==> src/rtl/axi_cdc_dst.sv <==
// axi_cdc_dst: destination half of a split AXI CDC; pops AW/W/AR and pushes B/R through inline gray-pointer FIFOs.
// Define AXI_CDC_DST_ISOLATE_EN to add isolate_i/isolated_o with outstanding-transaction tracking.
package axi_cdc_dst_pkg;
  typedef struct packed {
    logic [3:0]  id;
    logic [31:0] addr;
    logic [7:0]  len;
  } ax_chan_t;
  typedef struct packed {
    logic [31:0] data;
    logic [3:0]  strb;
    logic        last;
  } w_chan_t;
  typedef struct packed {
    logic [3:0] id;
    logic [1:0] resp;
  } b_chan_t;
  typedef struct packed {
    logic [3:0]  id;
    logic [31:0] data;
    logic [1:0]  resp;
    logic        last;
  } r_chan_t;
  typedef struct packed {
    ax_chan_t aw;
    logic     aw_valid;
    w_chan_t  w;
    logic     w_valid;
    logic     b_ready;
    ax_chan_t ar;
    logic     ar_valid;
    logic     r_ready;
  } axi_req_t;
  typedef struct packed {
    logic    aw_ready;
    logic    w_ready;
    b_chan_t b;
    logic    b_valid;
    logic    ar_ready;
    r_chan_t r;
    logic    r_valid;
  } axi_resp_t;
endpackage

module axi_cdc_dst #(
  parameter int unsigned LogDepth   = 1,
  parameter int unsigned SyncStages = 2,
  parameter type aw_chan_t  = axi_cdc_dst_pkg::ax_chan_t,
  parameter type w_chan_t   = axi_cdc_dst_pkg::w_chan_t,
  parameter type b_chan_t   = axi_cdc_dst_pkg::b_chan_t,
  parameter type ar_chan_t  = axi_cdc_dst_pkg::ax_chan_t,
  parameter type r_chan_t   = axi_cdc_dst_pkg::r_chan_t,
  parameter type axi_req_t  = axi_cdc_dst_pkg::axi_req_t,
  parameter type axi_resp_t = axi_cdc_dst_pkg::axi_resp_t
) (
  input  logic                               dst_clk_i,
  input  logic                               dst_rst_ni,
  output axi_req_t                           dst_req_o,
  input  axi_resp_t                          dst_resp_i,
`ifdef AXI_CDC_DST_ISOLATE_EN
  input  logic                               isolate_i,
  output logic                               isolated_o,
`endif
  input  logic [LogDepth:0]                  async_data_slave_aw_wptr_i,
  output logic [LogDepth:0]                  async_data_slave_aw_rptr_o,
  input  aw_chan_t [2**LogDepth-1:0]         async_data_slave_aw_data_i,
  input  logic [LogDepth:0]                  async_data_slave_w_wptr_i,
  output logic [LogDepth:0]                  async_data_slave_w_rptr_o,
  input  w_chan_t [2**LogDepth-1:0]          async_data_slave_w_data_i,
  input  logic [LogDepth:0]                  async_data_slave_ar_wptr_i,
  output logic [LogDepth:0]                  async_data_slave_ar_rptr_o,
  input  ar_chan_t [2**LogDepth-1:0]         async_data_slave_ar_data_i,
  output logic [LogDepth:0]                  async_data_slave_b_wptr_o,
  input  logic [LogDepth:0]                  async_data_slave_b_rptr_i,
  output b_chan_t [2**LogDepth-1:0]          async_data_slave_b_data_o,
  output logic [LogDepth:0]                  async_data_slave_r_wptr_o,
  input  logic [LogDepth:0]                  async_data_slave_r_rptr_i,
  output r_chan_t [2**LogDepth-1:0]          async_data_slave_r_data_o
);
  localparam int unsigned PtrW = LogDepth + 1;
  typedef logic [PtrW-1:0] ptr_t;
  // Full when the write pointer is one lap ahead: top two gray bits inverted.
  localparam ptr_t FullMask = ptr_t'(3) << (LogDepth - 1);

  function automatic ptr_t bin2gray(input ptr_t b);
    return b ^ (b >> 1);
  endfunction

  logic iso_gate;
  ptr_t pop_wptr [3];
  ptr_t pop_rptr [3];
  logic [LogDepth-1:0] pop_idx [3];
  logic [2:0] pop_empty, pop_valid, pop_fire;
  ptr_t push_rptr [2];
  ptr_t push_wptr [2];
  logic [LogDepth-1:0] push_idx [2];
  logic [1:0] push_full, push_fire;
  b_chan_t [2**LogDepth-1:0] b_mem_q;
  r_chan_t [2**LogDepth-1:0] r_mem_q;

  assign pop_wptr[0] = async_data_slave_aw_wptr_i;
  assign pop_wptr[1] = async_data_slave_w_wptr_i;
  assign pop_wptr[2] = async_data_slave_ar_wptr_i;
  assign async_data_slave_aw_rptr_o = pop_rptr[0];
  assign async_data_slave_w_rptr_o  = pop_rptr[1];
  assign async_data_slave_ar_rptr_o = pop_rptr[2];
  assign push_rptr[0] = async_data_slave_b_rptr_i;
  assign push_rptr[1] = async_data_slave_r_rptr_i;
  assign async_data_slave_b_wptr_o = push_wptr[0];
  assign async_data_slave_r_wptr_o = push_wptr[1];
  assign async_data_slave_b_data_o = b_mem_q;
  assign async_data_slave_r_data_o = r_mem_q;

  for (genvar c = 0; c < 3; c++) begin : g_pop
    ptr_t sync_q [SyncStages];
    ptr_t bin_q, gray_q;
    always_ff @(posedge dst_clk_i or negedge dst_rst_ni) begin
      if (!dst_rst_ni) begin
        sync_q <= '{default: '0};
        bin_q  <= '0;
        gray_q <= '0;
      end else begin
        sync_q[0] <= pop_wptr[c];
        for (int i = 1; i < SyncStages; i++) sync_q[i] <= sync_q[i-1];
        if (pop_fire[c]) begin
          bin_q  <= bin_q + ptr_t'(1);
          gray_q <= bin2gray(bin_q + ptr_t'(1));
        end
      end
    end
    assign pop_empty[c] = gray_q == sync_q[SyncStages-1];
    assign pop_rptr[c]  = gray_q;
    assign pop_idx[c]   = bin_q[LogDepth-1:0];
  end

  for (genvar c = 0; c < 2; c++) begin : g_push
    ptr_t sync_q [SyncStages];
    ptr_t bin_q, gray_q;
    always_ff @(posedge dst_clk_i or negedge dst_rst_ni) begin
      if (!dst_rst_ni) begin
        sync_q <= '{default: '0};
        bin_q  <= '0;
        gray_q <= '0;
      end else begin
        sync_q[0] <= push_rptr[c];
        for (int i = 1; i < SyncStages; i++) sync_q[i] <= sync_q[i-1];
        if (push_fire[c]) begin
          bin_q  <= bin_q + ptr_t'(1);
          gray_q <= bin2gray(bin_q + ptr_t'(1));
        end
      end
    end
    assign push_full[c] = gray_q == (sync_q[SyncStages-1] ^ FullMask);
    assign push_wptr[c] = gray_q;
    assign push_idx[c]  = bin_q[LogDepth-1:0];
  end

  assign pop_valid = ~pop_empty & {~iso_gate, 1'b1, ~iso_gate};
  assign pop_fire  = pop_valid & {dst_resp_i.ar_ready, dst_resp_i.w_ready, dst_resp_i.aw_ready};
  assign push_fire = ~push_full & {dst_resp_i.r_valid, dst_resp_i.b_valid};

  always_ff @(posedge dst_clk_i or negedge dst_rst_ni) begin
    if (!dst_rst_ni) begin
      b_mem_q <= '0;
      r_mem_q <= '0;
    end else begin
      if (push_fire[0]) b_mem_q[push_idx[0]] <= dst_resp_i.b;
      if (push_fire[1]) r_mem_q[push_idx[1]] <= dst_resp_i.r;
    end
  end

`ifdef AXI_CDC_DST_ISOLATE_EN
  logic [7:0] wr_cnt_q, rd_cnt_q;

  function automatic logic [7:0] sat_step(input logic [7:0] cnt, input logic inc, input logic dec);
    return (inc && !dec && cnt != 8'hff) ? cnt + 8'd1 :
           (dec && !inc && cnt != 8'h00) ? cnt - 8'd1 : cnt;
  endfunction

  always_ff @(posedge dst_clk_i or negedge dst_rst_ni) begin
    if (!dst_rst_ni) begin
      wr_cnt_q   <= '0;
      rd_cnt_q   <= '0;
      isolated_o <= 1'b0;
    end else begin
      wr_cnt_q   <= sat_step(wr_cnt_q, pop_fire[0], push_fire[0]);
      rd_cnt_q   <= sat_step(rd_cnt_q, pop_fire[2], push_fire[1] && dst_resp_i.r.last);
      isolated_o <= isolate_i && wr_cnt_q == 8'd0 && rd_cnt_q == 8'd0;
    end
  end

  assign iso_gate = isolate_i;
`else
  assign iso_gate = 1'b0;
`endif

  always_comb begin
    dst_req_o          = '0;
    dst_req_o.aw       = async_data_slave_aw_data_i[pop_idx[0]];
    dst_req_o.aw_valid = pop_valid[0];
    dst_req_o.w        = async_data_slave_w_data_i[pop_idx[1]];
    dst_req_o.w_valid  = pop_valid[1];
    dst_req_o.ar       = async_data_slave_ar_data_i[pop_idx[2]];
    dst_req_o.ar_valid = pop_valid[2];
    dst_req_o.b_ready  = ~push_full[0];
    dst_req_o.r_ready  = ~push_full[1];
  end
endmodule

==> config.mk <==
export PLATFORM = asap7
export DESIGN_NAME = axi_cdc_dst
export DESIGN_NICKNAME = d
export VERILOG_FILES = /design/src/rtl/axi_cdc_dst.sv
export SDC_FILE = /design/constraint.sdc
export NUM_CORES = 1
export LEC_CHECK = 0
export BUFFER_PORTS_ARGS = -buffer_cell BUFx2_ASAP7_75t_R
export CAP_MARGIN = 20
export CELL_PAD_IN_SITES_DETAIL_PLACEMENT = 0
export CELL_PAD_IN_SITES_GLOBAL_PLACEMENT = 1
export CORE_MARGIN = 1.5
export CORE_UTILIZATION = 34
export CORNER = WC
export CTS_CLUSTER_SIZE = 25
export DETAILED_ROUTE_END_ITERATION = 8
export HOLD_SLACK_MARGIN = 5.0
export MAX_ROUTING_LAYER = M5
export PLACE_DENSITY_LB_ADDON = 0.1
export SYNTH_ARGS = -nofsm -noshare
export SYNTH_HDL_FRONTEND = slang
export SYNTH_SLANG_ARGS = --single-unit
export TNS_END_PERCENT = 50
==> constraint.sdc <==
# times in ps, capacitances in fF
create_clock -name dst_clk_i -period 560 [get_ports dst_clk_i]
set_clock_uncertainty 20 [all_clocks]
set_input_delay 140 -clock dst_clk_i [delete_from_list [all_inputs] [get_ports dst_clk_i]]
set_output_delay 140 -clock dst_clk_i [all_outputs]
set_load 2 [all_outputs]
Word level (Yosys, flattened, before mapping). Index checks and enable logic that the tools add are counted.

Bits in registers: 130. Input port bits: 312. Word-level logic and storage cells: 76.

$add $sub $neg: 5. Magnitude comparators: 7. Equality and inequality tests: 5. Multiplexer cells: 12. Bitwise logic cells: 13. Reduce and logical (&&, ||, !) cells: 2.

Operator list (number): $mux W44 (4); $bwmux W78 (1); $mux W37 (2); $demux W39 S1 (1); $mux W39 (1); $bwmux W12 (1); $add A2 B1 Y2 const B (5); $eq A2 B2 Y1 (5); $lt A1 B2 Y1 const B (5); $xor A2 B1 Y2 (5); $demux W6 S1 (1); $mux W6 (1); $not A2 Y2 (3); $and A3 B3 Y3 (1); $not A3 Y3 (1); $and A2 B2 Y2 (1); $ge A1 B1 Y1 const B (2); $logic_and A1 B1 Y1 (2); $not A1 Y1 (2).

Longest topological paths before layout. Gate-level depths: netlist (run 1).

Word-level depth: 5. Depth in mapped cells: 6. Depth with buffers taken out: 4.

Worst setup path after synthesis (run 1). No wires, ideal clock.

Path type: reg2out. Start point: register g_pop[0].bin_q[0]. End point: output dst_req_o[100] (netlist name). Arrival: 270.9 ps. Path slack: 129.1 ps. Stages on the path, launching flop included: 5. Path buffers: 2. Cell sequence: DFFASRHQNx1 -> BUFx2 -> INVx1 -> BUFx2 -> AO21x1.

RTL lines: from (decl) (RTL line 116) `ptr_t bin_q, gray_q;`; from (signal assigned) (RTL line 126) `bin_q <= bin_q + ptr_t'(1);`; to (decl) (RTL line 58) `output axi_req_t dst_req_o,`.

==> results of run 1 <==
## worst max-delay path by stage
stage,startpoint,end,depth (start not counted)
floorplan,g_pop[0].bin_q[0],dst_req_o[100],4
global placement,g_pop[0].bin_q[0],dst_req_o[103],4
detailed placement,g_pop[0].bin_q[0],dst_req_o[117],4
CTS,g_pop[1].bin_q[0],dst_req_o[56],5
global route,g_pop[0].bin_q[0],dst_req_o[117],5
finish,g_pop[0].bin_q[0],dst_req_o[117],5
## power by group
part           internal [µW]  leakage [µW]  switching (µW)  total (µW)
clock network            133         0.104            89.0         222
logic                    509          1.24             437         948
registers                339         0.332            65.9         405
total                    980          1.68             592        1570
## worst max-delay path, cell delays in order, from the launching register on
cell and delay [ps]:
DFFASRHQNx1_ASAP7_75t_R 103, BUFx6f_ASAP7_75t_R 43, BUFx12f_ASAP7_75t_R 29, AND2x2_ASAP7_75t_R 33, AO21x1_ASAP7_75t_R 36, BUFx3_ASAP7_75t_R 32
## area by class of cell
cell class	instances	area, µm²	area share (%)
Timing Repair inverter	3	0.423	0.266
Multi-Input combinational cell	479	45.9	28.9
Tie cell	125	5.47	3.44
Timing Repair Buffer	579	45.6	28.7
Inverter	118	5.35	3.36
Clock inverter	10	0.933	0.587
Sequential cell	125	47.4	29.8
Clock buffer	22	4.33	2.72
Tap cell	126	3.67	2.31
## metrics by stage
| step | setup WS (ps) | util [%] | setup TNS (ps) |
|---|---|---|---|
| floorplan | 129 | - | 0 |
| global placement | 93.5 | 50.3 | 0 |
| detailed placement | 90.5 | 50.3 | 0 |
| CTS | -6.32 | 53.1 | -60.6 |
| global route | -17.0 | 54.1 | -1127 |
| finish | -3.42 | 54.1 | -13.3 |
## sequential cells by signal, indices dropped and copies added (netlist names)
name                        count
async_data_slave_b_wptr_o       1
async_data_slave_aw_rptr_o      1
async_data_slave_r_data_o      78
async_data_slave_r_wptr_o       1
g_push.bin_q                    4
async_data_slave_w_rptr_o       1
g_pop.sync_q                   12
async_data_slave_b_data_o      12
async_data_slave_ar_rptr_o      1
g_pop.bin_q                     6
g_push.sync_q                   8
## synth_stat cells
| library cell | count | area (µm²) |
|---|---|---|
| AO21x1_ASAP7_75t_R | 132 | 11.5 |
| AND2x2_ASAP7_75t_R | 125 | 10.9 |
| DFFASRHQNx1_ASAP7_75t_R | 125 | 47.4 |
| INVx1_ASAP7_75t_R | 118 | 5.16 |
| NAND2x1_ASAP7_75t_R | 102 | 8.92 |
| OA21x2_ASAP7_75t_R | 95 | 9.70 |
| BUFx2_ASAP7_75t_R | 35 | 2.55 |
| XNOR2x2_ASAP7_75t_R | 14 | 2.25 |
| BUFx3_ASAP7_75t_R | 7 | 0.612 |
| XOR2x2_ASAP7_75t_R | 5 | 0.802 |
| BUFx12f_ASAP7_75t_R | 3 | 0.787 |
| BUFx4f_ASAP7_75t_R | 3 | 0.350 |
| NOR2x1_ASAP7_75t_R | 3 | 0.262 |
| AO211x2_ASAP7_75t_R | 2 | 0.467 |
| BUFx6f_ASAP7_75t_R | 2 | 0.292 |
| TIEHIx1_ASAP7_75t_R | 1 | 0.0437 |
| XOR2x1_ASAP7_75t_R | 1 | 0.175 |
## per-layer routing
metal	track usage [%]	wire length, µm	vias up
M1	-	-	3615
M2	22.4	1370	4821
M3	18.4	1520	763
M4	5.82	515	326
M5	5.97	435	0
M6	-	0	0
M7	-	0	-
## repair_timing
action	in CTS	in global routing
setup buffers	5	3
setup endpoints to repair	125	125
gates resized for setup	61	72
pin swaps	0	9
cloned	2	7
hold buffers	10	0
endpoints found under the hold margin	10	0
## kinds of logic after synthesis
kind of cell | count (synthesis) | share of synthesized area [%]
and+or+nand+nor | 230 | 19.7
AOI/OAI and AO/OA | 229 | 21.2
buffers and inverters | 168 | 9.54
DFF | 125 | 46.3
xor gates and xnor gates | 20 | 3.15
other | 1 | 0.0428
==> impl_results.html, run 1 <==
<table>
<tr><th>Metric</th><th>Value</th></tr>
<tr><th colspan="2">Run status</th></tr>
<tr><td>Run status</td><td>finished, violations left</td></tr>
<tr><td>Violations in the final reports</td><td>negative setup slack</td></tr>
<tr><th colspan="2">Place</th></tr>
<tr><td>Hpwl dp</td><td>3170 µm</td></tr>
<tr><td>Instance count after placement with tap cells included</td><td>1529</td></tr>
<tr><td>Count of buffers inserted at the top-level ports</td><td>541</td></tr>
<tr><td>Global placer's final weighted congestion</td><td>0.687</td></tr>
<tr><td>Placement Cell Area</td><td>148 µm²</td></tr>
<tr><th colspan="2">Clocking</th></tr>
<tr><td>H-tree lvl count</td><td>4</td></tr>
<tr><td>TritonCTS clock tree</td><td>built</td></tr>
<tr><td>Clock-pin slew reported for the worst setup and hold paths after clock tree synthesis</td><td>23 ps</td></tr>
<tr><td>Clock Tree Buf Depth</td><td>2</td></tr>
<tr><td>Clock buffers created by TritonCTS</td><td>17</td></tr>
<tr><td>CTS Sinks</td><td>125</td></tr>
<tr><td>Clock network latency to the later pin of the worst-skew pair</td><td>123 ps</td></tr>
<tr><td>Clock tree root buffer cell</td><td>BUFx4_ASAP7_75t_R</td></tr>
<tr><th colspan="2">Yosys</th></tr>
<tr><td>Number of flip-flops and latches in the synthesized netlist</td><td>125</td></tr>
<tr><td>Yosys cell types</td><td>17</td></tr>
<tr><td>Number of cells produced by synthesis</td><td>773</td></tr>
<tr><td>Number of warnings printed during yosys synthesis</td><td>1</td></tr>
<tr><td>Post-synthesis average cell area</td><td>0.132 µm²</td></tr>
<tr><td>Post-Syn Area</td><td>102 µm²</td></tr>
<tr><td>Share of synthesized area occupied by flip-flops and latches</td><td>46.3%</td></tr>
<tr><th colspan="2">Global routing</th></tr>
<tr><td>Remaining Overflow, GRT</td><td>0</td></tr>
<tr><td>Total routing usage reported by global routing</td><td>13.8%</td></tr>
<tr><td>Via count of the first global-routing pass</td><td>8799</td></tr>
<tr><td>Wire length of the first global-routing pass</td><td>5400 µm</td></tr>
<tr><td>Pin count of the biggest net entering global routing</td><td>65</td></tr>
<tr><th colspan="2">Critical path</th></tr>
<tr><td>Startpoint Class</td><td>flip-flop</td></tr>
<tr><td>CP max FO</td><td>14</td></tr>
<tr><td>Reg-to-reg endpoint</td><td>async_data_slave_r_data_o[52]</td></tr>
<tr><td>Worst flop-to-flop path startpoint</td><td>async_data_slave_r_wptr_o[0]</td></tr>
<tr><td>Kind of end point of the critical path</td><td>primary output</td></tr>
<tr><td>Req. time, crit path</td><td>400 ps</td></tr>
<tr><td>Data arrival time of the critical path</td><td>403 ps</td></tr>
<tr><td>Reg-to-reg slack, setup</td><td>112 ps</td></tr>
<tr><td>R2R cell count</td><td>4</td></tr>
<tr><td>Kind of critical path</td><td>reg -&gt; out</td></tr>
<tr><th colspan="2">Timing</th></tr>
<tr><td>Highest Clock Rate</td><td>1770 MHz</td></tr>
<tr><td>Worst hold slack after final layout</td><td>17.2 ps</td></tr>
<tr><td>Final Max Tran Viols</td><td>0</td></tr>
<tr><td>Relative slew slack</td><td>28.4%</td></tr>
<tr><td>Number of endpoints with negative hold slack in the final report</td><td>0</td></tr>
<tr><td>Final setup violating endpoints</td><td>9</td></tr>
<tr><td>Share of the cycle needed by the critical path after routing</td><td>101%</td></tr>
<tr><td>Final worst setup slack</td><td>-3.42 ps</td></tr>
<tr><td>Final Critical Period</td><td>563 ps</td></tr>
<tr><td>Worst Tran Pin Value</td><td>229 ps</td></tr>
<tr><td>RSZ-0062 raised after global routing</td><td>yes</td></tr>
<tr><th colspan="2">Cells and area</th></tr>
<tr><td>Antenna fix cells</td><td>0</td></tr>
<tr><td>Post-layout net count</td><td>1760</td></tr>
<tr><td>Number of fill cells in the layout</td><td>1727</td></tr>
<tr><td>Most common library cell in the layout ignoring fill and taps</td><td>BUFx2_ASAP7_75t_R</td></tr>
<tr><td>Layout cell share with drive strength beyond 1</td><td>58.8%</td></tr>
<tr><td>Area growth from synthesis to layout</td><td>55.5%</td></tr>
<tr><td>Final std cell area, no fill</td><td>159 µm²</td></tr>
<tr><td>Non-filler instance count after layout</td><td>1587</td></tr>
<tr><td>Commonest cells after routing, fill and taps aside</td><td>496 x BUFx2_ASAP7_75t_R, 131 x AO21x1_ASAP7_75t_R, 125 x DFFASRHQNx1_ASAP7_75t_R, 125 x TIEHIx1_ASAP7_75t_R, 115 x INVx1_ASAP7_75t_R</td></tr>
<tr><th colspan="2">Power</th></tr>
<tr><td>Leakage dissipation</td><td>1.68 µW</td></tr>
<tr><td>Power after layout</td><td>1570 µW</td></tr>
<tr><td>Ratio of total power to cell area</td><td>9900 mW/mm²</td></tr>
<tr><td>Maximum vdd drop</td><td>3.08 mV</td></tr>
<tr><th colspan="2">Floorplanning</th></tr>
<tr><td>Std-Cell Rows</td><td>63</td></tr>
<tr><td>Die height</td><td>20.3 µm</td></tr>
<tr><td>Starting density of the core</td><td>34.8%</td></tr>
<tr><td>DIE AREA</td><td>414 µm²</td></tr>
<tr><td>Die Span X</td><td>20.3 µm</td></tr>
<tr><td>I/O Pins</td><td>542</td></tr>
<tr><td>Placeable Area</td><td>294 µm²</td></tr>
<tr><th colspan="2">Flow run</th></tr>
<tr><td>Reported max-cap violation count</td><td>0</td></tr>
<tr><th colspan="2">Route</th></tr>
<tr><td>Total number of vias</td><td>9525</td></tr>
<tr><td>Final routed DRC violation total</td><td>0</td></tr>
<tr><td>Number of DRC markers in iteration 0</td><td>211</td></tr>
<tr><td>Detailed Routing Iterations Pass 1</td><td>4</td></tr>
<tr><td>Final WL</td><td>3840 µm</td></tr>
<tr><td>DR vias/cell</td><td>6.00</td></tr>
<tr><td>Remaining antenna violation count</td><td>0</td></tr>
<tr><td>Wire length per cell after detailed routing</td><td>2.42 µm</td></tr>
<tr><th colspan="2">Min path</th></tr>
<tr><td>Type of the tightest min-delay check</td><td>in -&gt; async</td></tr>
</table>
Note: power is estimated with default switching activity, not from simulation.
==> inputs of run 2 (changes only) <==
--- a/config.mk
+++ b/config.mk
@@ -17,6 +17,7 @@
 export HOLD_SLACK_MARGIN = 5.0
 export MAX_ROUTING_LAYER = M5
 export PLACE_DENSITY_LB_ADDON = 0.1
+export SETUP_SLACK_MARGIN = 50.0
 export SYNTH_ARGS = -nofsm -noshare
 export SYNTH_HDL_FRONTEND = slang
 export SYNTH_SLANG_ARGS = --single-unit
==> run 2 against run 1 <==
Against the previous run: the flow now finishes without violations; first-iteration DRC count fell by 27%; maximum frequency rose by 0.80%; clock-buffer cell count did not move; critical path type unchanged.
==> impl_results.html, run 2 (synthesis results as in run 1) <==
<table>
<tr><th>Metric</th><th>Value</th></tr>
<tr><th colspan="2">Route</th></tr>
<tr><td>Wire length per cell after detailed routing</td><td>2.42 µm (about the same)</td></tr>
<tr><td>Total length of routed M3 wires</td><td>1530 µm (+0.66%)</td></tr>
<tr><td>DR vias/cell</td><td>5.98 (-0.40%)</td></tr>
<tr><td>M4 Wirelength</td><td>522 µm (+1.4%)</td></tr>
<tr><td>Remaining antenna violation count</td><td>0 (unchanged)</td></tr>
<tr><td>Wire length on M2</td><td>1360 µm (-0.58%)</td></tr>
<tr><td>Detailed Routing Iterations Pass 1</td><td>4 (unchanged)</td></tr>
<tr><td>Final WL</td><td>3860 µm (+0.29%)</td></tr>
<tr><td>Total number of vias</td><td>9505 (-0.21%)</td></tr>
<tr><td>Number of DRC markers in iteration 0</td><td>154 (-27%)</td></tr>
<tr><td>Uppermost routed layer</td><td>M5</td></tr>
<tr><td>Final routed DRC violation total</td><td>0 (unchanged)</td></tr>
<tr><th colspan="2">Global routing</th></tr>
<tr><td>Remaining Overflow, GRT</td><td>0 (unchanged)</td></tr>
<tr><td>Wire length of the first global-routing pass</td><td>5430 µm (+0.63%)</td></tr>
<tr><td>Via count of the first global-routing pass</td><td>8833 (+0.39%)</td></tr>
<tr><td>Pin count of the biggest net entering global routing</td><td>65 (unchanged)</td></tr>
<tr><td>Total routing usage reported by global routing</td><td>13.9% (+0.11 points)</td></tr>
<tr><th colspan="2">Cells and area</th></tr>
<tr><td>Non-filler instance count after layout</td><td>1590 (+0.19%)</td></tr>
<tr><td>Flip-flop count of the largest register after layout</td><td>78 (unchanged)</td></tr>
<tr><td>Area occupied by multi-input gates</td><td>46.3 µm² (+1.0%)</td></tr>
<tr><td>Area growth from synthesis to layout</td><td>57.3%</td></tr>
<tr><td>Most common library cell in the layout ignoring fill and taps</td><td>BUFx2_ASAP7_75t_R</td></tr>
<tr><td>Area taken by flip-flops and latches</td><td>47.4 µm² (unchanged)</td></tr>
<tr><td>Antenna fix cells</td><td>0 (unchanged)</td></tr>
<tr><td>Layout cell share with drive strength beyond 1</td><td>58.9% (+0.084 points)</td></tr>
<tr><td>Number of fill cells in the layout</td><td>1743 (+0.93%)</td></tr>
<tr><td>Post-layout net count</td><td>1763 (+0.17%)</td></tr>
<tr><td>Commonest cells after routing, fill and taps aside</td><td>442 x BUFx2_ASAP7_75t_R, 131 x AO21x1_ASAP7_75t_R, 125 x DFFASRHQNx1_ASAP7_75t_R, 125 x TIEHIx1_ASAP7_75t_R</td></tr>
<tr><th colspan="2">Place</th></tr>
<tr><td>Place WS</td><td>90.5 ps (unchanged)</td></tr>
<tr><td>Instance count after placement with tap cells included</td><td>1529 (unchanged)</td></tr>
<tr><td>Hpwl dp</td><td>3170 µm (unchanged)</td></tr>
<tr><td>Global placer's final weighted congestion</td><td>0.687 (unchanged)</td></tr>
<tr><td>Count of buffers inserted at the top-level ports</td><td>541 (unchanged)</td></tr>
<tr><th colspan="2">Timing</th></tr>
<tr><td>Share of the cycle needed by the critical path after routing</td><td>99.8% (-0.80 points)</td></tr>
<tr><td>Final Max Tran Viols</td><td>0 (unchanged)</td></tr>
<tr><td>Final worst setup slack</td><td>1.03 ps (+4.45 ps)</td></tr>
<tr><td>Worst Tran Pin Value</td><td>229 ps (-0.571 ps)</td></tr>
<tr><td>Relative slew slack</td><td>28.6% (+0.18 points)</td></tr>
<tr><td>Final setup violating endpoints</td><td>0 (-9)</td></tr>
<tr><td>Number of endpoints with negative hold slack in the final report</td><td>0 (unchanged)</td></tr>
<tr><td>Worst hold slack after final layout</td><td>17.0 ps (-0.215 ps)</td></tr>
<tr><td>Highest Clock Rate</td><td>1790 MHz (+0.80%)</td></tr>
<tr><td>Final Critical Period</td><td>559 ps (-4.45 ps)</td></tr>
<tr><td>RSZ-0062 raised after global routing</td><td>yes</td></tr>
<tr><th colspan="2">Power</th></tr>
<tr><td>Part of the total power dissipated in combinational logic</td><td>60.9% (+0.7 points)</td></tr>
<tr><td>Power dissipated by switching net loads</td><td>594 µW (+0.33%)</td></tr>
<tr><td>Ratio of total power to cell area</td><td>9980 mW/mm² (+0.75%)</td></tr>
<tr><td>Maximum vdd drop</td><td>3.20 mV (+4.1%)</td></tr>
<tr><td>Internal power</td><td>1010 µW (+2.9%)</td></tr>
<tr><td>Clk pwr share</td><td>13.8% (-0.3 points)</td></tr>
<tr><td>Reg power frac</td><td>25.2% (-0.5 points)</td></tr>
<tr><td>Leakage dissipation</td><td>1.73 µW (+3.0%)</td></tr>
<tr><td>Net switching fraction of the power</td><td>37.0% (-0.59 points)</td></tr>
<tr><th colspan="2">Clocking</th></tr>
<tr><td>CTS Sinks</td><td>125 (unchanged)</td></tr>
<tr><td>TritonCTS clock tree</td><td>built</td></tr>
<tr><td>Clock Tree Buf Depth</td><td>2 (unchanged)</td></tr>
<tr><td>Clock buffers created by TritonCTS</td><td>17 (unchanged)</td></tr>
<tr><td>H-tree lvl count</td><td>4 (unchanged)</td></tr>
<tr><td>Clock-pin slew reported for the worst setup and hold paths after clock tree synthesis</td><td>23 ps (about the same)</td></tr>
<tr><td>Clock network latency to the later pin of the worst-skew pair</td><td>123 ps (about the same)</td></tr>
<tr><td>Clock tree root buffer cell</td><td>BUFx4_ASAP7_75t_R</td></tr>
<tr><th colspan="2">Critical path</th></tr>
<tr><td>Data arrival time of the critical path</td><td>399 ps (-4 ps)</td></tr>
<tr><td>Kind of critical path</td><td>reg -&gt; out</td></tr>
<tr><td>Req. time, crit path</td><td>400 ps (about the same)</td></tr>
<tr><td>Startpoint Class</td><td>flip-flop</td></tr>
<tr><td>Kind of end point of the critical path</td><td>primary output</td></tr>
<tr><td>CP max FO</td><td>7 (-7)</td></tr>
<tr><th colspan="2">Run status</th></tr>
<tr><td>Run status</td><td>finished clean</td></tr>
<tr><th colspan="2">Floorplanning</th></tr>
<tr><td>Die Span X</td><td>20.3 µm (unchanged)</td></tr>
<tr><td>I/O Pins</td><td>542 (unchanged)</td></tr>
<tr><td>Placeable Area</td><td>294 µm² (unchanged)</td></tr>
<tr><td>DIE AREA</td><td>414 µm² (unchanged)</td></tr>
<tr><td>Starting density of the core</td><td>34.8% (unchanged)</td></tr>
<tr><td>Die height</td><td>20.3 µm (unchanged)</td></tr>
<tr><td>Std-Cell Rows</td><td>63 (unchanged)</td></tr>
<tr><th colspan="2">Min path</th></tr>
<tr><td>Type of the tightest min-delay check</td><td>in -&gt; async</td></tr>
<tr><th colspan="2">Flow run</th></tr>
<tr><td>Reported max-cap violation count</td><td>0 (unchanged)</td></tr>
</table>
-- run 2: repair_timing --
action	4_1_cts	5_1_grt
pin swaps	3	27
gates cloned	6	5
endpoints found under the hold margin	10	0
setup endpoints to repair	130	130
setup buffers	6	2
resized for setup	73	132
hold buffers	10	0
-- run 2: path summary, 6_finish.rpt --
check | from | cells past startpoint | slack, ps | to
min in group dst_clk_i | async_data_slave_r_rptr_i[1] | 2 | 23 | g_push[1].sync_q[3]
max in group asynchronous | dst_rst_ni | 2 | 337 | g_pop[1].sync_q[0]
hold reg to reg | g_pop[0].sync_q[2] | 1 | 41 | g_pop[0].sync_q[0]
setup reg to reg | async_data_slave_r_wptr_o[0] | 4 | 112 | async_data_slave_r_data_o[52]
hold / removal | dst_rst_ni | 1 | 17 | async_data_slave_r_data_o[15]
setup / recovery | g_pop[0].bin_q[0] | 5 | 1 | dst_req_o[117]
-- run 2: per-layer routing --
metal	GRT usage (%)	vias up
M6	-	0
M2	22.5	4824
M7	-	-
M5	6.03	0
M1	-	3621
M4	5.92	326
M3	18.6	734
-- run 2: worst max-delay path, stage by stage (launching register included) --
cell,delay [ps]
DFFASRHQNx1_ASAP7_75t_R,92
BUFx6f_ASAP7_75t_R,44
BUFx6f_ASAP7_75t_R,34
AND2x2_ASAP7_75t_R,32
AO21x1_ASAP7_75t_R,35
BUFx2_ASAP7_75t_R,35
-- run 2: area by class of cell --
cell class | instances | area share, %
Timing Repair Buffer | 585 | 29.5
Sequential cell | 125 | 29.5
Multi-Input combinational cell | 479 | 28.8
Tie cell | 125 | 3.40
Inverter | 118 | 3.30
Clock buffer | 22 | 2.69
Tap cell | 126 | 2.28
Clock inverter | 10 | 0.580
-- run 2: stage by stage --
| stage | total power (µW) | area [µm²] | TNS [ps] | util [%] |
|---|---|---|---|---|
| after floorplan | 1010 | 108 | 0 | - |
| after global placement | 1280 | 148 | 0 | 50.3 |
| after detailed placement | 1280 | 148 | 0 | 50.3 |
| after CTS | 1560 | 157 | 0 | 53.4 |
| after global routing | 1670 | 161 | -1137 | 54.7 |
| final | 1600 | 161 | 0 | 54.7 |
-- run 2: power by group through the flow --
| stage | Clock [µW] | Sequential (µW) | Combinational [µW] |
|---|---|---|---|
| 6_report | 222 | 405 | 978 |
| 4_1_cts | 226 | 405 | 925 |
| 5_1_grt | 233 | 411 | 1030 |
| 3_5_place_dp | 0 | 408 | 872 |
| 3_3_place_gp | 0 | 408 | 872 |
| 2_1_floorplan | 0 | 398 | 611 |
==> inputs of run 3 (changes only) <==
--- a/config.mk
+++ b/config.mk
@@ -10,7 +10,7 @@
 export CELL_PAD_IN_SITES_DETAIL_PLACEMENT = 0
 export CELL_PAD_IN_SITES_GLOBAL_PLACEMENT = 1
 export CORE_MARGIN = 1.5
-export CORE_UTILIZATION = 34
+export CORE_UTILIZATION = 32
 export CORNER = WC
 export CTS_CLUSTER_SIZE = 25
 export DETAILED_ROUTE_END_ITERATION = 8
==> constraint.sdc (replaced) <==
# times in ps, capacitances in fF
create_clock -name dst_clk_i -period 550 [get_ports dst_clk_i]
set_clock_uncertainty 20 [all_clocks]
set_input_delay 137.5 -clock dst_clk_i [delete_from_list [all_inputs] [get_ports dst_clk_i]]
set_output_delay 137.5 -clock dst_clk_i [all_outputs]
set_load 2 [all_outputs]
==> run 3 against run 2 <==
Against the previous run: the run now ends with negative setup slack unresolved; first-iteration DRC count down 0.65%; clock power down 5%; sequential power up 2%; final area up 1.1%; flip-flop and latch count unchanged; combinational power up 5%; via count up 3.0%; largest power group unchanged; highest routed layer unchanged.
==> impl_results.html, run 3 (synthesis results as in run 1) <==
<table>
<tr><th>Metric</th><th>Value</th></tr>
<tr><th colspan="2">Clocking</th></tr>
<tr><td>H-tree lvl count</td><td>4 (unchanged)</td></tr>
<tr><td>TritonCTS clock tree</td><td>built</td></tr>
<tr><td>Clock buffers created by TritonCTS</td><td>17 (unchanged)</td></tr>
<tr><td>CTS Sinks</td><td>125 (unchanged)</td></tr>
<tr><td>Clock tree root buffer cell</td><td>BUFx4_ASAP7_75t_R</td></tr>
<tr><td>Clock network latency to the later pin of the worst-skew pair</td><td>123 ps (about the same)</td></tr>
<tr><td>Clock Tree Buf Depth</td><td>2 (unchanged)</td></tr>
<tr><td>Clock-pin slew reported for the worst setup and hold paths after clock tree synthesis</td><td>24 ps (about the same)</td></tr>
<tr><th colspan="2">Flow run</th></tr>
<tr><td>Reported max-cap violation count</td><td>0 (unchanged)</td></tr>
<tr><th colspan="2">Place</th></tr>
<tr><td>Placement Cell Area</td><td>149 µm² (+0.54%)</td></tr>
<tr><td>Hpwl dp</td><td>3560 µm (+12%)</td></tr>
<tr><td>Place WS</td><td>79.8 ps (-10.6 ps)</td></tr>
<tr><td>Instance count after placement with tap cells included</td><td>1542 (+0.85%)</td></tr>
<tr><td>Count of buffers inserted at the top-level ports</td><td>541 (unchanged)</td></tr>
<tr><td>Global placer's final weighted congestion</td><td>0.761 (+11%)</td></tr>
<tr><th colspan="2">Global routing</th></tr>
<tr><td>Wire length of the first global-routing pass</td><td>5960 µm (+9.7%)</td></tr>
<tr><td>Via count of the first global-routing pass</td><td>9109 (+3.1%)</td></tr>
<tr><td>Remaining Overflow, GRT</td><td>0 (unchanged)</td></tr>
<tr><td>Total routing usage reported by global routing</td><td>14.9% (+1.0 points)</td></tr>
<tr><td>Pin count of the biggest net entering global routing</td><td>57 (-12%)</td></tr>
<tr><th colspan="2">Critical path</th></tr>
<tr><td>Reg-to-reg slack, setup</td><td>102 ps (-10 ps)</td></tr>
<tr><td>Kind of end point of the critical path</td><td>primary output</td></tr>
<tr><td>Req. time, crit path</td><td>393 ps (-8 ps)</td></tr>
<tr><td>Crit path from</td><td>g_pop[2].bin_q[0]</td></tr>
<tr><td>Worst flop-to-flop path startpoint</td><td>g_push[1].bin_q[1]</td></tr>
<tr><td>Kind of critical path</td><td>reg -&gt; out</td></tr>
<tr><td>R2R cell count</td><td>4 (unchanged)</td></tr>
<tr><td>CP max FO</td><td>6 (-1)</td></tr>
<tr><td>Reg-to-reg endpoint</td><td>async_data_slave_r_data_o[53]</td></tr>
<tr><td>Data arrival time of the critical path</td><td>398 ps (about the same)</td></tr>
<tr><td>Startpoint Class</td><td>flip-flop</td></tr>
<tr><td>Endpoint of the worst setup timing path</td><td>dst_req_o[33]</td></tr>
<tr><th colspan="2">Power</th></tr>
<tr><td>Leakage dissipation</td><td>1.76 µW (+1.5%)</td></tr>
<tr><td>Part of the total power dissipated in combinational logic</td><td>62.4% (+1.5 points)</td></tr>
<tr><td>Maximum vdd drop</td><td>2.44 mV (-24%)</td></tr>
<tr><td>Ratio of total power to cell area</td><td>10200 mW/mm² (+2.0%)</td></tr>
<tr><td>Power dissipated by switching net loads</td><td>625 µW (+5.2%)</td></tr>
<tr><td>Internal power</td><td>1030 µW (+2.0%)</td></tr>
<tr><td>Net switching fraction of the power</td><td>37.8% (+0.73 points)</td></tr>
<tr><td>Power after layout</td><td>1660 µW (+3.2%)</td></tr>
<tr><td>Reg power frac</td><td>24.9% (-0.3 points)</td></tr>
<tr><td>Clk pwr share</td><td>12.7% (-1.1 points)</td></tr>
<tr><th colspan="2">Timing</th></tr>
<tr><td>Final setup violating endpoints</td><td>60 (+60)</td></tr>
<tr><td>Final worst setup slack</td><td>-5.41 ps (-6.44 ps)</td></tr>
<tr><td>Final Max Tran Viols</td><td>0 (unchanged)</td></tr>
<tr><td>Worst Tran Pin Value</td><td>184 ps (-45.1 ps)</td></tr>
<tr><td>Share of the cycle needed by the critical path after routing</td><td>101%</td></tr>
<tr><td>Highest Clock Rate</td><td>1800 MHz</td></tr>
<tr><td>Worst hold slack after final layout</td><td>15.7 ps (-1.32 ps)</td></tr>
<tr><td>Number of endpoints with negative hold slack in the final report</td><td>0 (unchanged)</td></tr>
<tr><td>Relative slew slack</td><td>42.7% (+14 points)</td></tr>
<tr><td>RSZ-0062 raised after global routing</td><td>yes</td></tr>
<tr><td>Final Critical Period</td><td>555 ps</td></tr>
<tr><th colspan="2">Floorplanning</th></tr>
<tr><td>Die Span X</td><td>20.9 µm (+2.6%)</td></tr>
<tr><td>Starting density of the core</td><td>32.7% (-2.1 points)</td></tr>
<tr><td>Placeable Area</td><td>313 µm² (+6.4%)</td></tr>
<tr><td>Std-Cell Rows</td><td>65 (+3.2%)</td></tr>
<tr><td>Die height</td><td>20.9 µm (+2.6%)</td></tr>
<tr><td>DIE AREA</td><td>436 µm² (+5.3%)</td></tr>
<tr><td>I/O Pins</td><td>542 (unchanged)</td></tr>
<tr><th colspan="2">Route</th></tr>
<tr><td>Final routed DRC violation total</td><td>0 (unchanged)</td></tr>
<tr><td>Wire length per cell after detailed routing</td><td>2.69 µm (+11%)</td></tr>
<tr><td>DR vias/cell</td><td>6.10 (+2.0%)</td></tr>
<tr><td>Number of DRC markers in iteration 0</td><td>153 (-0.65%)</td></tr>
<tr><td>Total number of vias</td><td>9790 (+3.0%)</td></tr>
<tr><td>Remaining antenna violation count</td><td>0 (unchanged)</td></tr>
<tr><td>Final WL</td><td>4320 µm (+12%)</td></tr>
<tr><td>Detailed Routing Iterations Pass 1</td><td>4 (unchanged)</td></tr>
<tr><th colspan="2">Cells and area</th></tr>
<tr><td>Layout cell share with drive strength beyond 1</td><td>59.2% (+0.31 points)</td></tr>
<tr><td>Non-filler instance count after layout</td><td>1605 (+0.94%)</td></tr>
<tr><td>Most common library cell in the layout ignoring fill and taps</td><td>BUFx2_ASAP7_75t_R</td></tr>
<tr><td>Post-layout net count</td><td>1774 (+0.62%)</td></tr>
<tr><td>Area growth from synthesis to layout</td><td>59.1%</td></tr>
<tr><td>Flip-flop count of the largest register after layout</td><td>78 (unchanged)</td></tr>
<tr><td>Final std cell area, no fill</td><td>163 µm² (+1.1%)</td></tr>
<tr><td>Commonest cells after routing, fill and taps aside</td><td>436 x BUFx2_ASAP7_75t_R, 131 x AO21x1_ASAP7_75t_R, 129 x BUFx3_ASAP7_75t_R</td></tr>
<tr><td>Antenna fix cells</td><td>0 (unchanged)</td></tr>
<tr><th colspan="2">Run status</th></tr>
<tr><td>Violations in the final reports</td><td>negative setup slack</td></tr>
<tr><td>Run status</td><td>finished, violations left</td></tr>
<tr><th colspan="2">Min path</th></tr>
<tr><td>Type of the tightest min-delay check</td><td>in -&gt; async</td></tr>
</table>
## run 3: power groups by stage
stage	Sequential [µW]	Combinational [µW]	Clock [µW]
3_5_place_dp	416	903	0
3_3_place_gp	417	903	0
4_1_cts	413	1010	214
5_1_grt	419	1080	221
6_report	412	1030	210
2_1_floorplan	406	622	0
## run 3: what timing repair did
action	4_1_cts	5_1_grt
endpoints found under the hold margin	10	0
gates cloned	7	5
setup buffers	9	0
pin swaps	22	18
hold buffers	10	0
endpoints found under the setup margin	130	130
gates resized for setup	177	47
## run 3: how the worst min path moves through the flow
stage / slack, ps / startpoint / cells past startpoint / to
after CTS: 16 / async_data_slave_r_rptr_i[1] / 2 / g_push[1].sync_q[3]
after detailed placement: 48 / g_pop[0].sync_q[3] / 1 / g_pop[0].sync_q[1]
after global routing: 10 / async_data_slave_r_rptr_i[1] / 2 / g_push[1].sync_q[3]
after global placement: 47 / g_push[1].sync_q[3] / 1 / g_push[1].sync_q[1]
final: 16 / dst_rst_ni / 1 / async_data_slave_r_data_o[12]
after floorplan: 47 / g_pop[0].sync_q[2] / 1 / g_pop[0].sync_q[0]
## run 3: cell type report
| class | instances | area (µm²) |
|---|---|---|
| Timing Repair Buffer | 596 | 49.2 |
| Inverter | 118 | 5.25 |
| Tap cell | 130 | 3.79 |
| Clock buffer | 18 | 3.44 |
| Sequential cell | 125 | 47.4 |
| Tie cell | 125 | 5.47 |
| Clock inverter | 14 | 1.78 |
| Fill cell | 1866 | 150 |
| Multi-Input combinational cell | 479 | 46.3 |
## run 3: metal layers
metal | wire, µm | track usage (%)
M2 | 1400 | 21.2
M3 | 1850 | 21.5
M4 | 610 | 7.06
M5 | 466 | 6.94
M6 | 0 | -
M7 | 0 | -
## run 3: stage by stage
stage,util (%),setup TNS [ps]
2_1_floorplan,-,0
3_3_place_gp,47.6,0
3_5_place_dp,47.6,0
4_1_cts,51.4,-277
5_1_grt,52.0,-1868
6_report,52.0,-127
## run 3: worst max-delay path: stages (launching register included)
cell and delay, ps:
DFFASRHQNx1_ASAP7_75t_R 99, BUFx6f_ASAP7_75t_R 43, BUFx6f_ASAP7_75t_R 33, AND2x2_ASAP7_75t_R 31
AO21x1_ASAP7_75t_R 32, BUFx2_ASAP7_75t_R 34
